<file path="src/rtl/serial_subtractor_ctrl.sv">
// Bit-serial subtractor: one full-subtractor evaluation per clock, LSB first,
// behind valid/ready handshakes. Define SERIAL_SUB_OVF_EN to add the Ovf output.
module serial_subtractor_ctrl #(
  parameter int WIDTH = 8
) (
  input  logic             clk,
  input  logic             rst_n,
  input  logic             start_valid,
  output logic             start_ready,
  input  logic [WIDTH-1:0] A,
  input  logic [WIDTH-1:0] B,
  input  logic             Bin,
  output logic [WIDTH-1:0] Diff,
  output logic             Borrow,
  output logic             done_valid,
  input  logic             done_ready,
  output logic             busy
`ifdef SERIAL_SUB_OVF_EN
  ,
  output logic             Ovf
`endif
);

  localparam int CW = $clog2(WIDTH + 1);

  localparam logic [1:0] S_IDLE = 2'd0;
  localparam logic [1:0] S_RUN  = 2'd1;
  localparam logic [1:0] S_DONE = 2'd2;

  logic [1:0]       r_state;
  logic [CW-1:0]    r_cnt;
  logic [WIDTH-1:0] r_a;
  logic [WIDTH-1:0] r_b;
  logic [WIDTH-1:0] r_res;
  logic             r_c;
  logic [WIDTH-1:0] r_diff;
  logic             r_borrow;

  logic w_ai;
  logic w_bi;
  logic w_d;
  logic w_b;
  logic w_last;

  assign w_ai   = r_a[0];
  assign w_bi   = r_b[0];
  assign w_d    = w_ai ^ w_bi ^ r_c;
  assign w_b    = (~w_ai & w_bi) | (w_bi & r_c) | (r_c & ~w_ai);
  assign w_last = (r_cnt == CW'(WIDTH));

`ifdef SERIAL_SUB_OVF_EN
  // Operand MSBs are shifted out during RUN, so keep copies for the overflow term.
  logic r_a_msb;
  logic r_b_msb;
  logic r_ovf;
  logic w_ovf;

  assign w_ovf = (r_a_msb != r_b_msb) & (r_res[WIDTH-1] != r_a_msb);
  assign Ovf   = r_ovf;

  always_ff @(posedge clk or negedge rst_n) begin
    if (!rst_n) begin
      r_a_msb <= 1'b0;
      r_b_msb <= 1'b0;
      r_ovf   <= 1'b0;
    end else begin
      if (r_state == S_IDLE && start_valid) begin
        r_a_msb <= A[WIDTH-1];
        r_b_msb <= B[WIDTH-1];
      end
      if (r_state == S_RUN && w_last) begin
        r_ovf <= w_ovf;
      end
    end
  end
`endif

  // RUN spends WIDTH cycles evaluating bits plus one cycle publishing the result.
  always_ff @(posedge clk or negedge rst_n) begin
    if (!rst_n) begin
      r_state  <= S_IDLE;
      r_cnt    <= '0;
      r_a      <= '0;
      r_b      <= '0;
      r_res    <= '0;
      r_c      <= 1'b0;
      r_diff   <= '0;
      r_borrow <= 1'b0;
    end else begin
      case (r_state)
        S_IDLE: begin
          if (start_valid) begin
            r_a     <= A;
            r_b     <= B;
            r_c     <= Bin;
            r_cnt   <= '0;
            r_state <= S_RUN;
          end
        end
        S_RUN: begin
          if (w_last) begin
            r_diff   <= r_res;
            r_borrow <= r_c;
            r_state  <= S_DONE;
          end else begin
            r_a   <= r_a >> 1;
            r_b   <= r_b >> 1;
            r_res <= (r_res >> 1) | (WIDTH'(w_d) << (WIDTH - 1));
            r_c   <= w_b;
            r_cnt <= r_cnt + CW'(1);
          end
        end
        S_DONE: begin
          if (done_ready) begin
            r_state <= S_IDLE;
          end
        end
        default: r_state <= S_IDLE;
      endcase
    end
  end

  assign start_ready = (r_state == S_IDLE);
  assign done_valid  = (r_state == S_DONE);
  assign busy        = (r_state != S_IDLE);
  assign Diff        = r_diff;
  assign Borrow      = r_borrow;

endmodule

</file>
<file path="config.mk">
export PLATFORM = ihp-sg13g2
export DESIGN_NAME = serial_subtractor_ctrl
export DESIGN_NICKNAME = d
export VERILOG_FILES = /design/src/rtl/serial_subtractor_ctrl.sv
export SDC_FILE = /design/constraint.sdc
export NUM_CORES = 1
export LEC_CHECK = 0
export BUFFER_PORTS_ARGS = -buffer_cell sg13g2_buf_4
export CAP_MARGIN = 15
export CORE_MARGIN = 35
export CORE_UTILIZATION = 40
export CTS_BUF_LIST = sg13g2_buf_2 sg13g2_buf_4 sg13g2_buf_8
export DETAILED_ROUTE_END_ITERATION = 6
export GPL_TIMING_DRIVEN = 0
export SKIP_CTS_REPAIR_TIMING = 1
export SYNTH_ARGS = -nofsm -noshare
export SYNTH_HDL_FRONTEND = slang
export SYNTH_SLANG_ARGS = --single-unit
</file>
<file path="constraint.sdc">
create_clock -name clk -period 1.4 [get_ports clk]
set_clock_uncertainty 0.15 [all_clocks]
set_input_delay 0.14 -clock clk [delete_from_list [all_inputs] [get_ports clk]]
set_output_delay 0.14 -clock clk [all_outputs]
set_load 0.01 [all_outputs]
</file>
==> results of run 1 <==
routing by layer:
| metal | global-route usage, % | vias up | share of wire [%] |
|---|---|---|---|
| Metal5 | 0 | - | 0 |
| Metal4 | 0 | 0 | 0.91 |
| Metal3 | 5.822 | 4 | 51 |
| Metal2 | 6.775 | 551 | 49 |
| Metal1 | - | 629 | - |
how the worst min path moves through the flow:
stage	from	endpoint	slack, ns
CTS	A[7]	r_a[7]	-0.08
floorplan	rst_n	Borrow	0.09
global placement	Borrow	Borrow	0.13
global route	Bin	r_c	0.02
detailed placement	Borrow	Borrow	0.14
finish	Bin	r_c	0.02
where the power goes:
group / switching (uW) / internal (uW) / total (uW)
clock network: 238 / 235 / 474
registers: 221 / 2330 / 2550
logic: 624 / 1150 / 1770
cell families after synthesis:
kind of cell           Yosys count  share of synthesized area (%)
AO/OA/AOI/OAI                   16                          4.640
XOR/XNOR                         3                          1.326
buffers and inverters           10                          3.978
flip-flops                      40                          59.67
multiplexers                    44                          24.31
AND/OR/NAND/NOR                 24                          6.077
synth_stat cells (all sizes together):
cell type / instances / share of area, %
and2: 1 / 0.28
a21oi: 3 / 0.99
nor2b: 3 / 0.94
buf: 6 / 3.3
a22oi: 1 / 0.33
dfrbpq: 40 / 60
nand2: 9 / 2.0
xor2: 1 / 0.44
o21ai: 12 / 3.3
mux2: 44 / 24
nand3: 5 / 1.4
nand2b: 3 / 0.83
nor2: 3 / 0.66
xnor2: 2 / 0.88
inv: 4 / 0.66
tightest hold or removal path, delay by kind of cell:
| kind | cells | cell delay [ns] |
|---|---|---|
| AOI/OAI and AO/OA | 2 | 0.16 |
| buffers and inverters | 1 | 0.06 |
final cells by class:
cell class                      count  area, um^2  area share (%)
Buffer                              6       108.9           2.663
Clock buffer                        9       130.6           3.196
Multi-Input combinational cell     87        1198           29.29
Inverter                            4       21.77          0.5326
Sequential cell                    40        1961           47.98
Timing Repair Buffer               51       667.7           16.33
sequential cells by signal, indices dropped and copies added (netlist names):
name     cells
Borrow       1
r_a          8
r_c          1
Diff         8
r_state      2
r_b          8
r_cnt        4
r_res        8
metrics by stage:
step | area (um^2) | setup TNS [ns] | cells | hold WS, ns
floorplan | 3284 | 0 | 137 | 0.08557
global placement | 3749 | 0 | 169 | 0.1294
detailed placement | 3828 | -2.841 | 180 | 0.1369
CTS | 3959 | -3.200 | 189 | -0.08280
global route | 4088 | -0.02721 | 197 | 0.02411
finish | 4088 | 0 | 197 | 0.01961
==> metrics, run 1 <==
Final setup violation count 0; mapped cell area 3284 um^2; # fillers 417; reg-to-reg endpoint r_res[4]; Reg-to-Reg Start r_state[0]; Peak VDD IR roughly 9.3 mV; max-fanout violation count 0; clk root buf buf_4; crit-path max FO 8; Ant. Diodes 0; CP Class reg -> reg; detailed-route wire length 5908 um; Overall Global Routing Usage 3.132%; slowest stage delay, CP 0.22 ns; cell count of the worst reg-to-reg path 8; crit end category flip-flop; total power 4798 uW; via count 1184; Max clock buf depth 2; Final nets 220; Most Frequent Cell on Critical Path buf_2; crit path max-delay cell type dfrbpq_1; Distinct cells, synth 21; final weighted congestion in routability-driven placement approximately 0.49; max frequency 741.4 MHz; fraction of layout cells with a size suffix above 1 between 20% and 30%; tap cells 0; pwr/cell area 1174 nW/um^2; H-tree depth 3; drt first-iter violations 40; Hold Path Stages 3; crit path launch r_state[0]; crit path time final 1.349 ns; Detailed Place HPWL 4588 um; worst skew pair latency roughly 0.22 ns; die width 160.6 um; DIE HEIGHT between 150 and 200 um; Pre-antenna DRT Iters 4; cts bufs inserted 9; initial core utilization around two fifths; routed wl Metal4 54 um; global-route wire length before repair between 8000 and 9000 um; Place WS -0.2824 ns; area delta synth->final 24.48%; Static Leak 0.2677 uW; initial antenna violation count 0; antenna-violating nets left 0; Critical Path Start Type flip-flop; most frequent cells in the layout mux2_1, buf_4, dfrbpq_1; fin crit share 96.34%; Util after Layout 52.10%; port buffer count 32; top cell family by delay on the critical path buffers and inverters; Rows 23; # IOs 33; Critical Path Stages 8; slew of the pin with the lowest slew margin approximately 0.23 ns; Seq/Total Area, Yosys between 50 and 60%; clk sinks 40; CTS tree built; worst path cell trace nand2b_1, buf_4, buf_8, a21oi_2, buf_1, buf_2, buf_2, mux2_1; pin count of the biggest net entering global routing 9; drt drc 0; WP buf/inv 5; most common cell after layout, fill and taps aside mux2_1; Die ar. 25800 um^2; Synth Instances 137; routed wire length per instance ~30 um; end of the critical path r_res[4]; final setup margin 0.05122 ns; total grt overflow 0; WP data required 1.36 ns; Min-Delay Path Class in -> reg; Worst EP arrival 1.30 ns; syn nets 158; DRT Metal2 WL 2868 um; R2R Setup Slk 0.05 ns; syn avg cell area 23.97 um^2; mean number of vias per cell 6.010; vias in the first global route ~1300; clock slew at reported path FFs 0.04 ns; routed wl Metal3 2985 um; register bit total from synthesis 40; Final Max Slew Viols 0; max-cap violations 0; status finished clean; CORE AREA 7845 um^2; worst relative slew slack 90.80%; endpoints failing hold 0; Synth Warn # 1
(Power assumes the default switching activity.)
==> run 2, diff against run 1 <==
==> constraint.sdc (replaced) <==
create_clock -name clk -period 1.4 [get_ports clk]
set_clock_uncertainty 0.15 [all_clocks]
set_input_delay 0.21 -clock clk [delete_from_list [all_inputs] [get_ports clk]]
set_output_delay 0.21 -clock clk [all_outputs]
set_load 0.01 [all_outputs]
==> metrics, run 2 (synthesized netlist as in run 1, its figures left out) <==
area occupied by multi-input gates 1198 um^2 (unchanged); via count 1176 (was 1184); initial antenna violation count 0 (unchanged); Peak VDD IR 9.270 mV (was 9.272 mV); tap cells 0 (unchanged); die width 160.6 um (unchanged); DP Cell Count 180 (unchanged); cell area after layout 4055 um^2 (was 4088 um^2); worst relative slew slack 90.80% (about the same); max-fanout violation count 0 (unchanged); crit-path max FO 8 (unchanged); initial core utilization 41.86% (unchanged); final weighted congestion in routability-driven placement 0.4933 (unchanged); post-layout instance count excluding filler cells 195 (was 197); detailed-route wire length 5896 um (was 5908 um); Final nets 218 (was 220); status finished clean (unchanged); Die ar. 25800 um^2 (unchanged); antenna-violating nets left 0 (unchanged); Final Max Slew Viols 0 (unchanged); clock slew at reported path FFs 0.04 ns (about the same); Hold Path Stages 3 (unchanged); Worst Min Path Start B[7] (was Bin); Max clock buf depth 2 (unchanged); max frequency 741.4 MHz (about the same); WP buf/inv 5 (unchanged); CTS tree built (unchanged); max-cap violations 0 (unchanged); pwr/cell area 1182 nW/um^2 (was 1174 nW/um^2); routed wire length per instance 30.24 um (was 29.99 um); WP data required 1.36 ns (about the same); port buffer count 32 (unchanged); cts bufs inserted 9 (unchanged); area delta synth->final 23.48% (was 24.48%); global-route wire length before repair 8812 um (unchanged); clk root buf buf_4 (unchanged); drt drc 0 (unchanged); Pre-antenna DRT Iters 4 (unchanged); Ant. Diodes 0 (unchanged); Post-DP Area 3828 um^2 (unchanged); endpoints failing hold 0 (unchanged); crit path max-delay cell type dfrbpq_1 (unchanged); slew of the pin with the lowest slew margin 0.2308 ns (about the same); fraction of layout cells with a size suffix above 1 28.21% (was 27.92%); Reg-to-Reg Start r_state[0] (unchanged); most common cell after layout, fill and taps aside mux2_1 (unchanged); Static Leak 0.2693 uW (was 0.2677 uW); DIE HEIGHT 160.6 um (unchanged); Min-Delay Path Class in -> reg (unchanged); crit path time final 1.349 ns (about the same); most frequent cells in the layout mux2_1, buf_4, dfrbpq_1 (unchanged); pin count of the biggest net entering global routing 9 (unchanged); vias in the first global route 1348 (unchanged); # fillers 419 (was 417); fin crit share 96.34% (about the same); worst skew pair latency 0.22 ns (about the same); clk sinks 40 (unchanged); total grt overflow 0 (unchanged); CP Class reg -> reg (unchanged); R2R Setup Slk 0.05 ns (about the same); top cell family by delay on the critical path buffers and inverters (unchanged); CORE AREA 7845 um^2 (unchanged); WHS Endpoint r_b[7] (was r_c); worst path cell trace nand2b_1, buf_4, buf_8, a21oi_2, buf_1, buf_2, buf_2, mux2_1 (unchanged); # IOs 33 (unchanged); slowest stage delay, CP 0.22 ns (about the same); Detailed Place HPWL 4588 um (unchanged); Overall Global Routing Usage 3.132% (unchanged); Critical Path Start Type flip-flop (unchanged); Worst EP arrival 1.30 ns (about the same); H-tree depth 3 (unchanged); mean number of vias per cell 6.031 (was 6.010); Most Frequent Cell on Critical Path buf_2 (unchanged); Seq. cell area 1961 um^2 (unchanged); reg-to-reg endpoint r_res[4] (unchanged); cell count of the worst reg-to-reg path 8 (unchanged); Rows 23 (unchanged); drt first-iter violations 43 (was 40); Final setup violation count 0 (unchanged); crit end category flip-flop (unchanged)
-- run 2: cell count changes in the layout (fill, tap and decap cells not counted), sizes merged --
cell	before	now
dlygate4sd3	3	1
-- run 2: worst min-delay path: stages --
cell and delay, ns:
buf_4 0.06, nand2_1 0.03, o21ai_1 0.04
-- run 2: layout make-up --
class | instances | share of cell area [%]
flip-flops and latches | 40 | 48.37
plain buffers | 6 | 2.685
repair buffers | 49 | 15.66
inverters | 4 | 0.5369
clock buffers | 9 | 3.221
multi-input cells | 87 | 29.53
-- run 2: routing by layer --
layer / wire, um / track usage [%]
Metal5: 0 / 0
Metal2: 2851 / 6.775
Metal4: 54 / 0
Metal3: 2990 / 5.822
-- run 2: where the power goes --
group          internal [uW]  switching [uW]
Combinational           1150             624
Sequential              2330             221
Clock                    235             238
-- run 2: worst max path at each step --
stage	startpoint	endpoint	slack (ns)	depth (start not counted)
2_1_floorplan	r_state[1]	r_a[0]	0.25	5
3_3_place_gp	r_state[1]	r_b[6]	0.13	5
3_5_place_dp	r_state[1]	r_a[1]	-0.28	9
4_1_cts	r_state[1]	r_a[1]	-0.30	9
5_1_grt	r_state[0]	r_res[4]	-0.02	8
6_report	r_state[0]	r_res[4]	0.05	8
-- run 2: per-stage QoR --
| step | utilization (%) | worst slack [ns] | setup TNS (ns) | hold slack [ns] | total power [uW] |
|---|---|---|---|---|---|
| final | 51.69 | 0.05121 | 0 | 0.006559 | 4795 |
| after global routing | 51.69 | -0.01661 | -0.02696 | 0.007151 | 5050 |
| after CTS | 50.46 | -0.3027 | -3.200 | -0.01280 | 4729 |
| after detailed placement | 48.80 | -0.2824 | -2.841 | 0.1369 | 4243 |
| after global placement | 47.78 | 0.1314 | 0 | 0.1294 | 4164 |
| after floorplan | - | 0.2496 | 0 | 0.1218 | 3734 |
==> run 3, diff against run 2 <==
==> constraint.sdc (replaced) <==
create_clock -name clk -period 1.45 [get_ports clk]
set_clock_uncertainty 0.15 [all_clocks]
set_input_delay 0.2175 -clock clk [delete_from_list [all_inputs] [get_ports clk]]
set_output_delay 0.2175 -clock clk [all_outputs]
set_load 0.01 [all_outputs]
==> metrics, run 3 (synthesized netlist as in run 1, its figures left out) <==
Max clock buf depth 2 (unchanged); DRT Metal2 WL 2891 um (was 2851 um); CTS tree built (unchanged); clk sinks 40 (unchanged); Final Max Slew Viols 0 (unchanged); crit end category flip-flop (unchanged); crit path max-delay cell type dfrbpq_1 (unchanged); # IOs 33 (unchanged); Metal4 track demand over resource 0% (unchanged); drt drc 0 (unchanged); hold slack 0.007028 ns (was 0.006559 ns); worst relative slew slack 90.71% (was 90.80%); pwr/cell area 1144 nW/um^2 (was 1182 nW/um^2); mean number of vias per cell 6.031 (about the same); GR Layer Usage Metal3 5.822% (unchanged); drt first-iter violations 45 (was 43); Final setup violation count 0 (unchanged); WP buf/inv 5 (unchanged); crit-path max FO 8 (unchanged); routed wl Metal3 2992 um (was 2990 um); CP Class reg -> reg (unchanged); CORE AREA 7845 um^2 (unchanged); DIE HEIGHT 160.6 um (unchanged); WP data required 1.41 ns (was 1.36 ns); antenna-violating nets left 0 (unchanged); crit path time final 1.386 ns (was 1.349 ns); Detailed Place HPWL 4588 um (unchanged); Overall Global Routing Usage 3.132% (unchanged); Worst EP arrival 1.34 ns (was 1.30 ns); endpoints failing hold 0 (unchanged); initial core utilization 41.86% (unchanged); initial antenna violation count 0 (unchanged); clk root buf buf_4 (unchanged); Min-Delay Path Class in -> reg (unchanged); H-tree depth 3 (unchanged); die width 160.6 um (unchanged); Static Leak 0.2701 uW (was 0.2693 uW); vias in the first global route 1348 (unchanged); Critical Path Start Type flip-flop (unchanged); slew of the pin with the lowest slew margin 0.2330 ns (was 0.2308 ns); via count 1170 (was 1176); Peak VDD IR 8.837 mV (was 9.270 mV); total power 4607 uW (was 4795 uW); max frequency 721.6 MHz (was 741.4 MHz); total grt overflow 0 (unchanged); Die ar. 25800 um^2 (unchanged); gr busiest metal Metal2 (unchanged); max-cap violations 0 (unchanged); routed wl Metal4 26 um (was 54 um); cts bufs inserted 9 (unchanged); clock slew at reported path FFs 0.04 ns (about the same); worst path cell trace nand2b_1, buf_4, buf_8, a21oi_2, nand2b_1, buf_8, buf_16, buf_4, mux2_1 (was nand2b_1, buf_4, buf_8, a21oi_2, buf_1, buf_2, buf_2, mux2_1); global-route wire length before repair 8812 um (unchanged); detailed-route wire length 5909 um (was 5896 um); Pre-antenna DRT Iters 4 (unchanged); Ant. Diodes 0 (unchanged); fraction of layout cells with a size suffix above 1 27.84% (was 28.21%); Final nets 217 (was 218); worst skew pair latency 0.22 ns (about the same); status finished clean (unchanged); top cell family by delay on the critical path buffers and inverters (unchanged); area delta synth->final 22.65% (was 23.48%); tap cells 0 (unchanged); TNS Setup 0 ns (unchanged); routed wire length per instance 30.46 um (was 30.24 um); RSZ-0062 raised after global routing no; port buffer count 32 (unchanged); max-fanout violation count 0 (unchanged); Rows 23 (unchanged); most common cell after layout, fill and taps aside mux2_1 (unchanged); most frequent cells in the layout mux2_1, buf_4, dfrbpq_1 (unchanged); Metal2 usage in global routing 6.775% (unchanged); final weighted congestion in routability-driven placement 0.4933 (unchanged); slowest stage delay, CP 0.22 ns (about the same); fin crit share 95.57% (was 96.34%); pin count of the biggest net entering global routing 9 (unchanged)
## run 3: changes by cell type in the layout (fill, tap and decap cells not counted)
cell,before,now
dlygate4sd3_1,1,0
buf_8,3,2
buf_2,5,4
buf_1,12,13
buf_4,42,43
## run 3: report_power, final
group | switching, uW | internal, uW
sequential | 215 | 2250
clock | 231 | 227
combinational | 602 | 1080
## run 3: routing by layer
layer	vias up	part of all wire, %
Metal3	2	51
Metal1	623	-
Metal4	0	0.44
Metal5	-	0
Metal2	545	49
## run 3: stage by stage
step / cell area [um^2] / util, % / setup WS, ns / std cells
after floorplan: 3284 / - / 0.2996 / 137
after global placement: 3749 / 47.78 / 0.1814 / 169
after detailed placement: 3828 / 48.80 / -0.2324 / 180
after CTS: 3959 / 50.46 / -0.2527 / 189
after global routing: 4028 / 51.34 / 0.003741 / 194
final: 4028 / 51.34 / 0.06428 / 194
## run 3: final timing paths
kind                       startpoint  endpoint  slack (ns)  cells past startpoint
setup / recovery           r_state[0]    r_a[1]        0.06                      9
hold / removal                   A[7]    r_a[7]       0.007                      3
setup reg to reg           r_state[0]    r_a[1]        0.06                      9
hold reg to reg                Borrow    Borrow        0.14                      2
max in group asynchronous       rst_n    r_a[2]        0.63                      3
min in group asynchronous       rst_n  r_res[6]        0.21                      2
## run 3: worst register-to-register path, stage by stage, from the launching register on
cell      delay [ns]
dfrbpq_1        0.22
nand2b_1        0.07
buf_4           0.09
buf_8           0.09
a21oi_2         0.09
nand2b_1        0.11
buf_8           0.09
buf_16          0.07
buf_4           0.11
mux2_1          0.17
## run 3: area by class of cell
type / count / area (um^2)
Fill cell: 422 / 3818
Sequential cell: 40 / 1961
Multi-Input combinational cell: 87 / 1198
Timing Repair Buffer: 48 / 607.8
Clock buffer: 9 / 130.6
Buffer: 6 / 108.9
Inverter: 4 / 21.77
